$ cat config.mk
export PLATFORM = asap7
export DESIGN_NAME = vga_rx_capture
export DESIGN_NICKNAME = d
export VERILOG_FILES = /design/src/rtl/vga_timing_pkg.sv /design/src/rtl/vga_sync_edge.sv /design/src/rtl/vga_rx_capture.sv
export SDC_FILE = /design/constraint.sdc
export NUM_CORES = 1
export LEC_CHECK = 0
export BUFFER_PORTS_ARGS = -buffer_cell BUFx2_ASAP7_75t_R
export CORE_MARGIN = 1.2
export CORE_UTILIZATION = 54
export CORNER = BC
export DETAILED_ROUTE_END_ITERATION = 6
export PLACE_DENSITY = 0.78
export SETUP_SLACK_MARGIN = 30.0
export SYNTH_ARGS = -nofsm -noshare
export SYNTH_HDL_FRONTEND = slang
export SYNTH_SLANG_ARGS = --single-unit
$ cat constraint.sdc
# times in ps, capacitances in fF
create_clock -name clk -period 205 [get_ports clk]
set_clock_uncertainty 15 [all_clocks]
set_input_delay 41 -clock clk [delete_from_list [all_inputs] [get_ports clk]]
set_output_delay 41 -clock clk [all_outputs]
set_load 3 [all_outputs]
$ cat src/rtl/vga_timing_pkg.sv
// Shared 640x480@60 timing constants, derived active-area origin and
// the capture FSM state type for the VGA receive path.
package vga_timing_pkg;

    localparam int DEF_H_TOTAL  = 800;
    localparam int DEF_H_SYNC   = 96;
    localparam int DEF_H_BP     = 48;
    localparam int DEF_H_ACTIVE = 640;
    localparam int DEF_V_TOTAL  = 525;
    localparam int DEF_V_SYNC   = 2;
    localparam int DEF_V_BP     = 33;
    localparam int DEF_V_ACTIVE = 480;

    localparam int H_ACT_START = DEF_H_SYNC + DEF_H_BP;
    localparam int V_ACT_START = DEF_V_SYNC + DEF_V_BP;

    localparam int CNT_W = 10;

    typedef enum logic [1:0] {
        SEARCH = 2'd0,
        VERIFY = 2'd1,
        LOCKED = 2'd2
    } rx_state_t;

    function automatic logic [CNT_W-1:0] sat_inc(input logic [CNT_W-1:0] v);
        return (v == {CNT_W{1'b1}}) ? v : v + 1'b1;
    endfunction

endpackage

$ cat src/rtl/vga_sync_edge.sv
// Two-flop synchroniser for the five VGA pins plus hsync falling-edge
// detection; all pins share one chain so colour stays aligned with sync.
module vga_sync_edge (
    input  logic       clk,
    input  logic       reset,
    input  logic [4:0] pins,
    output logic [4:0] sync,
    output logic       hsync_fall
);

    logic [4:0] s1;
    logic [4:0] s2;
    logic       s3;

    // Reset to 0 so a released reset never fakes an hsync fall
    always_ff @(posedge clk or posedge reset) begin
        if (reset) begin
            s1 <= '0;
            s2 <= '0;
            s3 <= 1'b0;
        end else begin
            s1 <= pins;
            s2 <= s1;
            s3 <= s2[4];
        end
    end

    assign sync       = s2;
    assign hsync_fall = s3 & ~s2[4];

endmodule

$ cat src/rtl/vga_rx_capture.sv
// VGA capture front end: recovers h/v position, locks to frame timing and
// emits active pixels. Optional err_count output: define VGA_RX_ERR_CNT_EN.
module vga_rx_capture
    import vga_timing_pkg::*;
#(
    parameter int H_TOTAL  = DEF_H_TOTAL,
    parameter int H_SYNC   = DEF_H_SYNC,
    parameter int H_BP     = DEF_H_BP,
    parameter int H_ACTIVE = DEF_H_ACTIVE,
    parameter int V_TOTAL  = DEF_V_TOTAL,
    parameter int V_SYNC   = DEF_V_SYNC,
    parameter int V_BP     = DEF_V_BP,
    parameter int V_ACTIVE = DEF_V_ACTIVE
) (
    input  logic       clk,
    input  logic       reset,
    input  logic       vga_hsync,
    input  logic       vga_vsync,
    input  logic       vga_red,
    input  logic       vga_green,
    input  logic       vga_blue,
    output logic       pix_valid,
    output logic [9:0] pix_x,
    output logic [9:0] pix_y,
    output logic [2:0] pix_rgb,
    output logic       line_start,
    output logic       frame_start,
    output logic       locked,
    output logic       timing_err
`ifdef VGA_RX_ERR_CNT_EN
    ,
    output logic [7:0] err_count
`endif
);

    localparam logic [9:0] H_A0   = 10'(H_SYNC + H_BP);
    localparam logic [9:0] H_A1   = 10'(H_SYNC + H_BP + H_ACTIVE);
    localparam logic [9:0] V_A0   = 10'(V_SYNC + V_BP);
    localparam logic [9:0] V_A1   = 10'(V_SYNC + V_BP + V_ACTIVE);
    localparam logic [9:0] H_LAST = 10'(H_TOTAL - 1);
    localparam logic [9:0] V_LAST = 10'(V_TOTAL - 1);

    logic [4:0] pins_s;
    logic       hs_fall;
    logic       vs_s;
    logic [2:0] rgb_s;

    vga_sync_edge u_sync (
        .clk       (clk),
        .reset     (reset),
        .pins      ({vga_hsync, vga_vsync, vga_red, vga_green, vga_blue}),
        .sync      (pins_s),
        .hsync_fall(hs_fall)
    );

    assign vs_s  = pins_s[3];
    assign rgb_s = pins_s[2:0];

    logic [9:0] h_cnt;
    logic [9:0] v_cnt;
    logic       vs_prev;
    logic [2:0] rgb_d;

    logic vs_start;
    logic line_fail;
    logic frame_ok;

    assign vs_start  = hs_fall & vs_prev & ~vs_s;
    assign line_fail = hs_fall & (h_cnt != H_LAST);
    assign frame_ok  = (v_cnt == V_LAST);

    // rgb_d keeps colour in step with the counters it is judged against
    always_ff @(posedge clk or posedge reset) begin
        if (reset) begin
            h_cnt   <= '0;
            v_cnt   <= '0;
            vs_prev <= 1'b0;
            rgb_d   <= '0;
        end else begin
            rgb_d <= rgb_s;
            if (hs_fall) begin
                h_cnt   <= '0;
                vs_prev <= vs_s;
                v_cnt   <= vs_start ? '0 : sat_inc(v_cnt);
            end else begin
                h_cnt <= sat_inc(h_cnt);
            end
        end
    end

    rx_state_t state;
    rx_state_t state_nx;
    logic      err_nx;

    always_ff @(posedge clk or posedge reset) begin
        if (reset) begin
            state <= SEARCH;
        end else begin
            state <= state_nx;
        end
    end

    // Line check outranks the frame check on a shared sample
    always_comb begin
        state_nx = state;
        err_nx   = 1'b0;
        unique case (state)
            SEARCH: begin
                if (vs_start) begin
                    state_nx = VERIFY;
                end
            end
            VERIFY: begin
                if (line_fail) begin
                    state_nx = SEARCH;
                    err_nx   = 1'b1;
                end else if (vs_start) begin
                    if (frame_ok) begin
                        state_nx = LOCKED;
                    end else begin
                        state_nx = SEARCH;
                        err_nx   = 1'b1;
                    end
                end
            end
            LOCKED: begin
                if (line_fail || (vs_start && !frame_ok)) begin
                    state_nx = SEARCH;
                    err_nx   = 1'b1;
                end
            end
            default: begin
                state_nx = SEARCH;
            end
        endcase
    end

    logic active;

    always_comb begin
        locked = (state == LOCKED);
        active = locked
               && (h_cnt >= H_A0) && (h_cnt < H_A1)
               && (v_cnt >= V_A0) && (v_cnt < V_A1);
    end

    always_ff @(posedge clk or posedge reset) begin
        if (reset) begin
            timing_err <= 1'b0;
        end else begin
            timing_err <= err_nx;
        end
    end

    // Coordinates hold their last value outside the active area
    always_ff @(posedge clk or posedge reset) begin
        if (reset) begin
            pix_valid   <= 1'b0;
            pix_x       <= '0;
            pix_y       <= '0;
            pix_rgb     <= '0;
            line_start  <= 1'b0;
            frame_start <= 1'b0;
        end else begin
            pix_valid   <= active;
            pix_rgb     <= active ? rgb_d : 3'b000;
            line_start  <= active && (h_cnt == H_A0);
            frame_start <= active && (h_cnt == H_A0) && (v_cnt == V_A0);
            if (active) begin
                pix_x <= h_cnt - H_A0;
                pix_y <= v_cnt - V_A0;
            end
        end
    end

`ifdef VGA_RX_ERR_CNT_EN
    always_ff @(posedge clk or posedge reset) begin
        if (reset) begin
            err_count <= '0;
        end else if (timing_err && (err_count != 8'hff)) begin
            err_count <= err_count + 8'd1;
        end
    end
`endif

endmodule

==> results of run 1 <==
critical path, cell delays in order (launching register included):
cell	delay [ps]
DFFASRHQNx1_ASAP7_75t_R	55
OR2x2_ASAP7_75t_R	23
OR5x1_ASAP7_75t_R	44
NAND2x2_ASAP7_75t_R	19
AND3x4_ASAP7_75t_R	23
AND5x2_ASAP7_75t_R	22
area by class of cell:
| cell class | instances | share of cell area, % |
|---|---|---|
| multi-input cells | 171 | 29.3 |
| tie cells | 64 | 4.25 |
| clock inverters | 6 | 0.797 |
| flip-flops and latches | 64 | 36.9 |
| well taps | 68 | 3.01 |
| repair buffers | 147 | 20.5 |
| clock buffers | 10 | 1.11 |
| inverters | 61 | 4.16 |
power by group:
| group | internal [mW] | switching (mW) |
|---|---|---|
| Clock | 0.0845 | 0.191 |
| Combinational | 0.129 | 0.113 |
| Sequential | 0.328 | 0.0164 |
| Total | 0.542 | 0.321 |
cell usage in the layout, fill, tap and decap left out, types with 3 or more instances in the layout:
cell type	n
NOR2x2_ASAP7_75t_R	3
BUFx3_ASAP7_75t_R	105
AND4x1_ASAP7_75t_R	9
TIEHIx1_ASAP7_75t_R	64
OAI21x1_ASAP7_75t_R	6
INVx1_ASAP7_75t_R	57
AND3x1_ASAP7_75t_R	20
XNOR2x2_ASAP7_75t_R	11
BUFx2_ASAP7_75t_R	35
AND2x4_ASAP7_75t_R	4
NOR3x1_ASAP7_75t_R	3
BUFx6f_ASAP7_75t_R	17
AO21x2_ASAP7_75t_R	10
AO21x1_ASAP7_75t_R	16
NOR2x1_ASAP7_75t_R	7
INVx3_ASAP7_75t_R	3
AOI22x1_ASAP7_75t_R	3
OR2x2_ASAP7_75t_R	7
AND2x2_ASAP7_75t_R	10
AOI21x1_ASAP7_75t_R	7
OA21x2_ASAP7_75t_R	12
OA211x2_ASAP7_75t_R	8
DFFASRHQNx1_ASAP7_75t_R	64
OR3x1_ASAP7_75t_R	4
INVx2_ASAP7_75t_R	3
NAND2x1_ASAP7_75t_R	7
OR4x1_ASAP7_75t_R	4
kinds of logic (layout without fill, tap and decap cells):
group	count (synthesis)	in the layout
flops	64	64
compound gates	69	70
simple gates	90	90
xor+xnor	11	11
buf+inv	78	224
other cells	1	64
registers in the layout, indices dropped and copies added (netlist names):
| signal | count |
|---|---|
| u_sync.sync | 5 |
| pix_rgb | 3 |
| line_start | 1 |
| u_sync.s3 | 1 |
| vs_prev | 1 |
| rgb_d | 3 |
| timing_err | 1 |
| pix_x | 10 |
| u_sync.s1 | 5 |
| pix_y | 10 |
| pix_valid | 1 |
| frame_start | 1 |
| state | 2 |
| v_cnt | 10 |
| h_cnt | 10 |
metrics by stage:
| stage | setup TNS, ps | util, % | std cells |
|---|---|---|---|
| finish | -196 | 77.2 | 591 |
| global route | -347 | 77.2 | 591 |
| CTS | -122 | 74.8 | 573 |
| detailed placement | -111 | 67.4 | 508 |
| global placement | -71.6 | 67.4 | 508 |
| floorplan | -283 | - | 376 |
path summary, 6_finish.rpt:
kind	from	end	slack, ps
max	h_cnt[5]	frame_start	-13
min	vga_green	u_sync.s1[1]	10
max reg2reg	h_cnt[5]	frame_start	-13
min reg2reg	u_sync.sync[1]	rgb_d[1]	13
max in group asynchronous	reset	u_sync.sync[3]	106
min in group asynchronous	reset	pix_valid	12
per-layer routing:
layer | part of all wire, % | track usage (%) | vias up
M5 | 2.7 | 3.37 | 0
M6 | 0 | 0 | 0
M1 | - | - | 1372
M2 | 34 | 19.4 | 1986
M7 | 0 | 0 | -
M4 | 9.7 | 2.41 | 31
M3 | 53 | 17.9 | 206
timing repair:
action / CTS / global route
gates cloned: 1 / 0
setup endpoints to repair: 62 / 75
pin swaps: 31 / 9
hold buffers: 16 / 1
endpoints found under the hold margin: 23 / 13
gates resized for setup: 22 / 23
setup buffers: 32 / 17
==> flow_metrics.tcl, run 1 <==
set metrics [dict create \
    result_of_the_run "finished, violations left" \
    violations "negative setup slack" \
    synthesis.area_um2 47.5 \
    timing.hold.ws_ps 9.83 \
    route.final.wire_length_um 989 \
    remaining_drc_errors 0 \
    hold_viol 0 \
    synth_sequential_area_ratio_pct 51.1 \
    final_critical_path_setup_slack_ps -13.2 \
    irDropWorstVdd_uv 3810 \
    count_of_tritonroute_iterations_in_the_first_routing_pass 3 \
    grt_pass1_vias 3320 \
    number_of_synthesized_register_bits 64 \
    crit_path_start_kind "flop" \
    grt.overflow.total 0 \
    synthAdderAreaFrac_pct 0 \
    synthMostInstantiatedCell "DFFASRHQNx1_ASAP7_75t_R" \
    finalSetupViolCount 27 \
    slew_violations 0 \
    die_area_um2 139 \
    die_w_um 11.8 \
    clk_latency_ps 48 \
    combined_global_route_utilization_of_all_metal_layers_pct 8.78 \
    cts_tree "done" \
    synth_xor_area_share_pct 3.72 \
    grt_pass1_wl_um 1550 \
    detail_route.wl_per_cell_um 1.67 \
    cts-root-to-sink-buffers 2 \
    yosys-top-cells-count "64 x DFFASRHQNx1_ASAP7_75t_R, 61 x INVx1_ASAP7_75t_R, 21 x AND3x1_ASAP7_75t_R" \
    multi_input_gate_area_um2 19.3 \
    worst_slew_pin_slew_ps 68.2 \
    placed_cell_area_um2 57.4 \
    finalInstanceArea_um2 65.8 \
    drt_iter0_markers 92 \
    nNetsFinal 525 \
    cts-buffers-inserted 9 \
    floorplan.initialDensity_pct 55.7 \
    maxClockFrequency_mhz 4580 \
    area_growth_syn_to_layout_pct 38.7 \
    netlist.area_leader.share_pct 51.1 \
    netlist-cell-type-count 39 \
    io_buffer_count 34 \
    die_h_um 11.8 \
    synth_top_cell_by_area "DFFASRHQNx1_ASAP7_75t_R" \
    worst-endpoint-arrival_ps 236 \
    nFillCells 393 \
    cts_max_level 3 \
    worst-setup-path-type "reg -> reg" \
    vias 3595 \
    netlist_instances 313 \
    critPathCaptureType "flop" \
    synth_top_flop_cell "DFFASRHQNx1_ASAP7_75t_R" \
    clock-sinks 64 \
    antennaDiodeCount 0 \
    hold_path.class "in -> reg" \
    core_um2 85.3 \
    cellLeakagePower_nw 42.5 \
    asyncSetResetFlopFracSynth_pct 100 \
    clkTransAtPathRegs_ps 27 \
    synth_compound_gate_area_share_pct 16.4 \
    wl_m3_um 524 \
    final_min_period_over_clock_period_pct 106 \
    rsz0062_at_grt "yes" \
    cap_viol_max_count 0 \
    syn_area_per_cell_um2 0.152 \
    dr_wl_m4_um 96 \
    timing.critical_path.fanout_max 5 \
    viasPerCell 6.08 \
    data_required_critical_path_ps 223 \
    post_route_cells_drive_above_1_share_pct 47.0 \
    rr_worst_depth 5 \
    max_slew_margin_vs_limit_pct 78.7 \
    boundaryPins 35 \
    place_congestion 0.572 \
    drtAntennaViolNets 0 \
    min_path_cells 4 \
    synthSimpleGateAreaFrac_pct 19.1 \
    grt_start_max_net_pins 27 \
    main_combinational_cell_family_by_area_after_synthesis "simple AND/OR/NAND/NOR gates" \
    dpl.hpwl_um 673 \
    min_period_ps 218 \
    placementRows 34 \
    post-place-ws_ps -8.85 \
    clockRootBuffer "BUFx2_ASAP7_75t_R" \
    yosys_warnings 1 \
    powerDensity_mw_per_mm2 13100 \
    post_synth_main_area_contributors "DFFASRHQNx1_ASAP7_75t_R 51%, INVx1_ASAP7_75t_R 5.6%, AND3x1_ASAP7_75t_R 3.9%" \
    m2Wirelength_um 340 \
    power.total_mw 0.863 \
    ff_latch_area_um2 24.3 \
]
Note: power is estimated with default switching activity, not from simulation.
==> inputs of run 2 (changes only) <==
- ABC_AREA: not set -> 1
- BUFFER_PORTS_ARGS: -buffer_cell BUFx2_ASAP7_75t_R -> not set
- CORE_ASPECT_RATIO: not set -> 1.25
- CORE_UTILIZATION: 54 -> 55
- DONT_BUFFER_PORTS: not set -> 1
- PLACE_DENSITY: 0.78 -> 0.76
==> flow_metrics.tcl, run 2 <==
set metrics [dict create \
    result_of_the_run "finished, violations left" \
    violations "negative setup slack" \
    timing.hold.ws_ps 10.5 \
    cts-buffers-inserted 9 \
    maxClockFrequency_mhz 4850 \
    critical-path-slowest-cell "DFFASRHQNx1_ASAP7_75t_R" \
    wl_m3_um 485 \
    netlist_instances 362 \
    asyncSetResetFlopFracSynth_pct 100 \
    timing.critical_path.fanout_max 5 \
    place_congestion 0.538 \
    placed_cell_area_um2 62.8 \
    post_synth_main_area_contributors "DFFASRHQNx1_ASAP7_75t_R 45%, NAND3x1_ASAP7_75t_R 7.7%, NAND2x2_ASAP7_75t_R 7.6%" \
    post_route_cells_drive_above_1_share_pct 37.2 \
    grt_start_max_net_pins 65 \
    area_growth_syn_to_layout_pct 30.2 \
    cellLeakagePower_nw 41.1 \
    count_of_tritonroute_iterations_in_the_first_routing_pass 3 \
    critPathMostFrequentCell "BUFx3_ASAP7_75t_R" \
    number_of_synthesized_register_bits 64 \
    mostFrequentLayoutCells "64 x DFFASRHQNx1_ASAP7_75t_R, 64 x TIEHIx1_ASAP7_75t_R, 63 x INVx1_ASAP7_75t_R, 57 x BUFx3_ASAP7_75t_R, 40 x NAND2x1_ASAP7_75t_R" \
    antennaDiodeCount 0 \
    remaining_drc_errors 0 \
    combined_global_route_utilization_of_all_metal_layers_pct 7.65 \
    critical_path.cell_chain "BUFx3 -> NAND3x2 -> OAI21x1 -> BUFx3 -> NAND2x1 -> XOR2x2 -> NAND3x1 -> NAND2x2" \
    cts_tree "done" \
    power.total_mw 1.23 \
    nFillCells 470 \
    final_min_period_over_clock_period_pct 101 \
    data_required_critical_path_ps 222 \
    die_area_um2 151 \
    dpl.hpwl_um 661 \
    yosys_warnings 1 \
    worst-setup-path-type "reg -> reg" \
    hold_viol 0 \
    rrSetupSlack_ps -1 \
    core_um2 95.1 \
    m2Wirelength_um 315 \
    critical_path.max_stage_delay_ps 48 \
    final_critical_path_setup_slack_ps -1.23 \
    cap_viol_max_count 0 \
    cts_max_level 3 \
    die_w_um 11.3 \
    slew_violations 0 \
    nNetsFinal 529 \
    netlist-cell-type-count 32 \
    clock_power_share_pct 31.0 \
    yosys-top-cells-count "67 x INVx1_ASAP7_75t_R, 64 x DFFASRHQNx1_ASAP7_75t_R, 46 x NAND2x1_ASAP7_75t_R" \
    grt_pass1_wl_um 1500 \
    power_switching_share_pct 37.4 \
    route.final.wire_length_um 913 \
    synth_sequential_area_ratio_pct 45.0 \
    worst-endpoint-arrival_ps 223 \
    io_buffer_count 0 \
    drtAntennaViolNets 0 \
    die_h_um 13.5 \
    syn_area_per_cell_um2 0.149 \
    vias 3450 \
    finalInstanceArea_um2 70.1 \
    cpLargestDelayFamily "flip-flops" \
    synthMostInstantiatedCell "INVx1_ASAP7_75t_R" \
    drt_iter0_markers 87 \
    grt.overflow.total 0 \
    floorplan.initialDensity_pct 56.7 \
    crit_path_start_kind "flop" \
    boundaryPins 35 \
    cts-root-to-sink-buffers 2 \
    viasPerCell 5.68 \
    max_slew_margin_vs_limit_pct 68.8 \
    detail_route.wl_per_cell_um 1.50 \
    grt_pass1_vias 3303 \
    placementRows 40 \
    p_sw_mw 0.461 \
    critPathCaptureType "flop" \
    comb_power_share_pct 37.3 \
    min_period_ps 206 \
    share_seq_of_total_power_pct 31.8 \
    synth_top_flop_cell "DFFASRHQNx1_ASAP7_75t_R" \
    powerDensity_mw_per_mm2 17600 \
    rsz0062_at_grt "yes" \
    dr_wl_m4_um 78 \
    netlist.area_leader.share_pct 45.0 \
    clkTransAtPathRegs_ps 16 \
    synthesis.area_um2 53.9 \
    cell_internal_power_mw 0.771 \
    synth_top_cell_by_area "DFFASRHQNx1_ASAP7_75t_R" \
    clk_latency_ps 46 \
    hold_path.class "in -> async" \
    fin_setup_tns_ps -3.00 \
    clock-sinks 64 \
    irDropWorstVdd_uv 9880 \
    worst_slew_pin_slew_ps 99.9 \
    worstPathBufferInverterCount 2 \
    finalSetupViolCount 6 \
    clockRootBuffer "BUFx4_ASAP7_75t_R" \
]
## run 2: metal layers
layer	GRT usage, %	vias up	share of wire, %
M7	0	-	0
M6	0	0	0
M5	3.08	0	3.6
M4	2.42	32	8.5
M3	15.6	149	53
M2	16.4	1916	35
M1	-	1353	-
## run 2: stage by stage
step / util (%) / worst slack (ps) / std cells
6_report: 73.7 / -1.23 / 607
4_1_cts: 71.8 / 1.33 / 594
3_3_place_gp: 66.0 / 3.06 / 543
5_1_grt: 73.7 / -5.66 / 607
2_1_floorplan: - / -33.0 / 425
3_5_place_dp: 66.0 / -1.48 / 543
## run 2: path summary, 6_finish.rpt
kind | cells past startpoint | start | end
min in group clk | 4 | vga_vsync | u_sync.s1[3]
min | 4 | reset | pix_x[3]
max | 8 | v_cnt[3] | pix_y[7]
max in group asynchronous | 4 | reset | v_cnt[1]
min reg2reg | 1 | u_sync.sync[1] | rgb_d[1]
max reg2reg | 8 | v_cnt[3] | pix_y[7]
## run 2: cell families after synthesis
| family | synth area share (%) |
|---|---|
| AOI/OAI and AO/OA | 7.85 |
| buffers and inverters | 8.36 |
| DFF | 45.0 |
| xor gates and xnor gates | 2.98 |
| and+or+nand+nor | 35.7 |
| other | 0.0812 |
## run 2: cell type report
type                            count  area, µm²  share of cell area (%)
Inverter                           72       3.31                    4.72
Clock inverter                      3      0.262                   0.374
Clock buffer                       13       1.63                    2.33
Sequential cell                    64       24.3                    34.6
Tap cell                           80       2.33                    3.33
Timing Repair Buffer               97       9.11                    13.0
Tie cell                           64       2.80                    3.99
Multi-Input combinational cell    214       26.4                    37.6
## run 2: worst register-to-register path, stage by stage, from the launching register on
cell	delay [ps]
DFFASRHQNx1_ASAP7_75t_R	48
BUFx3_ASAP7_75t_R	24
NAND3x2_ASAP7_75t_R	15
OAI21x1_ASAP7_75t_R	14
BUFx3_ASAP7_75t_R	20
NAND2x1_ASAP7_75t_R	10
XOR2x2_ASAP7_75t_R	26
NAND3x1_ASAP7_75t_R	10
NAND2x2_ASAP7_75t_R	10
## run 2: timing repair
item | CTS | global route
gates resized for setup | 17 | 16
pin swaps | 28 | 25
setup buffers | 16 | 9
endpoints found under the setup margin | 49 | 50
hold endpoints to repair | 69 | 4
hold buffers | 18 | 4
gates cloned | 1 | 0
## run 2: power by group through the flow
stage / sequential (mW) / clock [mW] / combinational (mW)
after floorplan: 0.403 / 0 / 0.318
after global placement: 0.399 / 0 / 0.395
after detailed placement: 0.400 / 0 / 0.398
after CTS: 0.391 / 0.384 / 0.424
after global routing: 0.393 / 0.401 / 0.479
final: 0.391 / 0.382 / 0.459
==> inputs of run 3 (changes only) <==
- PLACE_DENSITY: 0.76 -> 0.83
- clock period: 205 -> 240 ps (I/O delays scaled with it)
==> flow_metrics.tcl, run 3 (synthesized netlist as in run 2, its figures left out) <==
set metrics [dict create \
    hold_viol 0 \
    grt.m3_usage_pct 16.6 \
    cp-startpoint "v_cnt[3]" \
    worst-setup-path-type "reg -> reg" \
    place_inst 511 \
    cts-root-to-sink-buffers 2 \
    result_of_the_run "finished clean" \
    area_growth_syn_to_layout_pct 26.3 \
    fin_setup_tns_ps 0 \
    comb_power_share_pct 37.9 \
    cts_tree "done" \
    endpoint_of_the_worst_register_to_register_path "pix_y[7]" \
    drt_iter0_markers 33 \
    core_um2 95.1 \
    hold_path.class "in -> async" \
    r2r-start "v_cnt[3]" \
    final_util_pct 71.5 \
    finalSetupViolCount 0 \
    irDropWorstVdd_uv 6330 \
    nFillCells 385 \
    cap_viol_max_count 0 \
    m4_usage_pct 2.45 \
    globalRoute.busiestLayer "M3" \
    placementRows 40 \
    grt_pass1_wl_um 1480 \
    cts-buffers-inserted 9 \
    io_buffer_count 0 \
    timing.critical_path.fanout_max 5 \
    remaining_drc_errors 0 \
    place_congestion 0.555 \
    grt_pass1_vias 3214 \
    route.final.wire_length_um 988 \
    final_critical_path_setup_slack_ps 15.5 \
    detail_route.wl_per_cell_um 1.69 \
    worst_slew_pin_slew_ps 60.5 \
    power.total_mw 1.09 \
    worst-endpoint-arrival_ps 242 \
    clock_power_share_pct 31.0 \
    finalInstanceArea_um2 68.0 \
    fin_cells 584 \
    power_switching_share_pct 38.0 \
    p_sw_mw 0.415 \
    cts_max_level 3 \
    min_period_ps 224 \
    crit_path_start_kind "flop" \
    drtAntennaViolNets 0 \
    timing.hold.ws_ps 1.08 \
    post-place-ws_ps 8.03 \
    viasPerCell 5.92 \
    clkTransAtPathRegs_ps 17 \
    die_w_um 11.3 \
    cell_internal_power_mw 0.678 \
    maxClockFrequency_mhz 4460 \
    combined_global_route_utilization_of_all_metal_layers_pct 7.53 \
    mostFrequentLayoutCells "66 x INVx1_ASAP7_75t_R, 64 x DFFASRHQNx1_ASAP7_75t_R, 64 x TIEHIx1_ASAP7_75t_R, 46 x BUFx3_ASAP7_75t_R, 42 x NAND2x1_ASAP7_75t_R" \
    clockRootBuffer "BUFx4_ASAP7_75t_R" \
    die_area_um2 151 \
    nNetsFinal 506 \
    final_min_period_over_clock_period_pct 93.5 \
    placed_cell_area_um2 59.4 \
    m2_track_usage_gr_pct 15.0 \
    post_route_cells_drive_above_1_share_pct 33.7 \
    grt.overflow.total 0 \
    boundaryPins 35 \
    clk_latency_ps 46 \
    critPathCaptureType "flop" \
    die_h_um 13.5 \
    powerDensity_mw_per_mm2 16100 \
    vias 3459 \
    max_slew_margin_vs_limit_pct 81.1 \
    cellLeakagePower_nw 37.8 \
    final_common_cell "INVx1_ASAP7_75t_R" \
    floorplan.initialDensity_pct 56.7 \
    count_of_tritonroute_iterations_in_the_first_routing_pass 4 \
    rrSetupSlack_ps 16 \
    clock-sinks 64 \
    grt_start_max_net_pins 40 \
    rsz0062_at_grt "yes" \
    slew_violations 0 \
    rr_worst_depth 9 \
    share_seq_of_total_power_pct 31.1 \
    data_required_critical_path_ps 257 \
    dpl.hpwl_um 609 \
    antennaDiodeCount 0 \
]
## run 3: worst max path at each step
stage	end	slack [ps]	cells after the start
after floorplan	pix_x[3]	2	8
after global placement	pix_y[8]	12	8
after detailed placement	pix_y[8]	8	8
after CTS	pix_x[1]	24	8
after global routing	pix_x[5]	12	9
final	pix_y[7]	16	9
## run 3: metal layers
layer / wire length [µm] / up-vias
M1: - / 1304
M7: 0 / -
M4: 113 / 38
M5: 44 / 0
M3: 560 / 235
M6: 0 / 0
M2: 269 / 1882
## run 3: repair_timing
action / CTS / global route
hold buffers: 17 / 0
gates resized for setup: 17 / 15
setup endpoints to repair: 34 / 42
pin swaps: 15 / 28
setup buffers: 22 / 15
cloned: 2 / 1
hold endpoints to repair: 12 / 0
## run 3: worst max-delay path, cell delays in order, from the launching register on
cell and delay [ps]:
DFFASRHQNx1_ASAP7_75t_R 54, BUFx6f_ASAP7_75t_R 21, NAND2x2_ASAP7_75t_R 10, NOR3x1_ASAP7_75t_R 19
NOR2x2_ASAP7_75t_R 15, NOR3x2_ASAP7_75t_R 14, NAND2x2_ASAP7_75t_R 20, BUFx6f_ASAP7_75t_R 22
NAND2x2_ASAP7_75t_R 8, NAND2x2_ASAP7_75t_R 9
## run 3: area by class of cell
type	count	area (µm²)	area share [%]
clock inverter	3	0.248	0.364
multi-input combinational	214	26.5	38.9
clock buffer	13	1.74	2.55
timing repair buffer	74	6.93	10.2
tie	64	2.80	4.12
sequential	64	24.3	35.7
tap	80	2.33	3.43
inverter	72	3.24	4.76
## run 3: power groups by stage
stage | logic, mW | clock network (mW) | registers (mW)
after floorplan | 0.270 | 0 | 0.345
after global placement | 0.270 | 0 | 0.356
after detailed placement | 0.273 | 0 | 0.358
after CTS | 0.342 | 0.341 | 0.340
after global routing | 0.426 | 0.354 | 0.342
final | 0.414 | 0.339 | 0.340
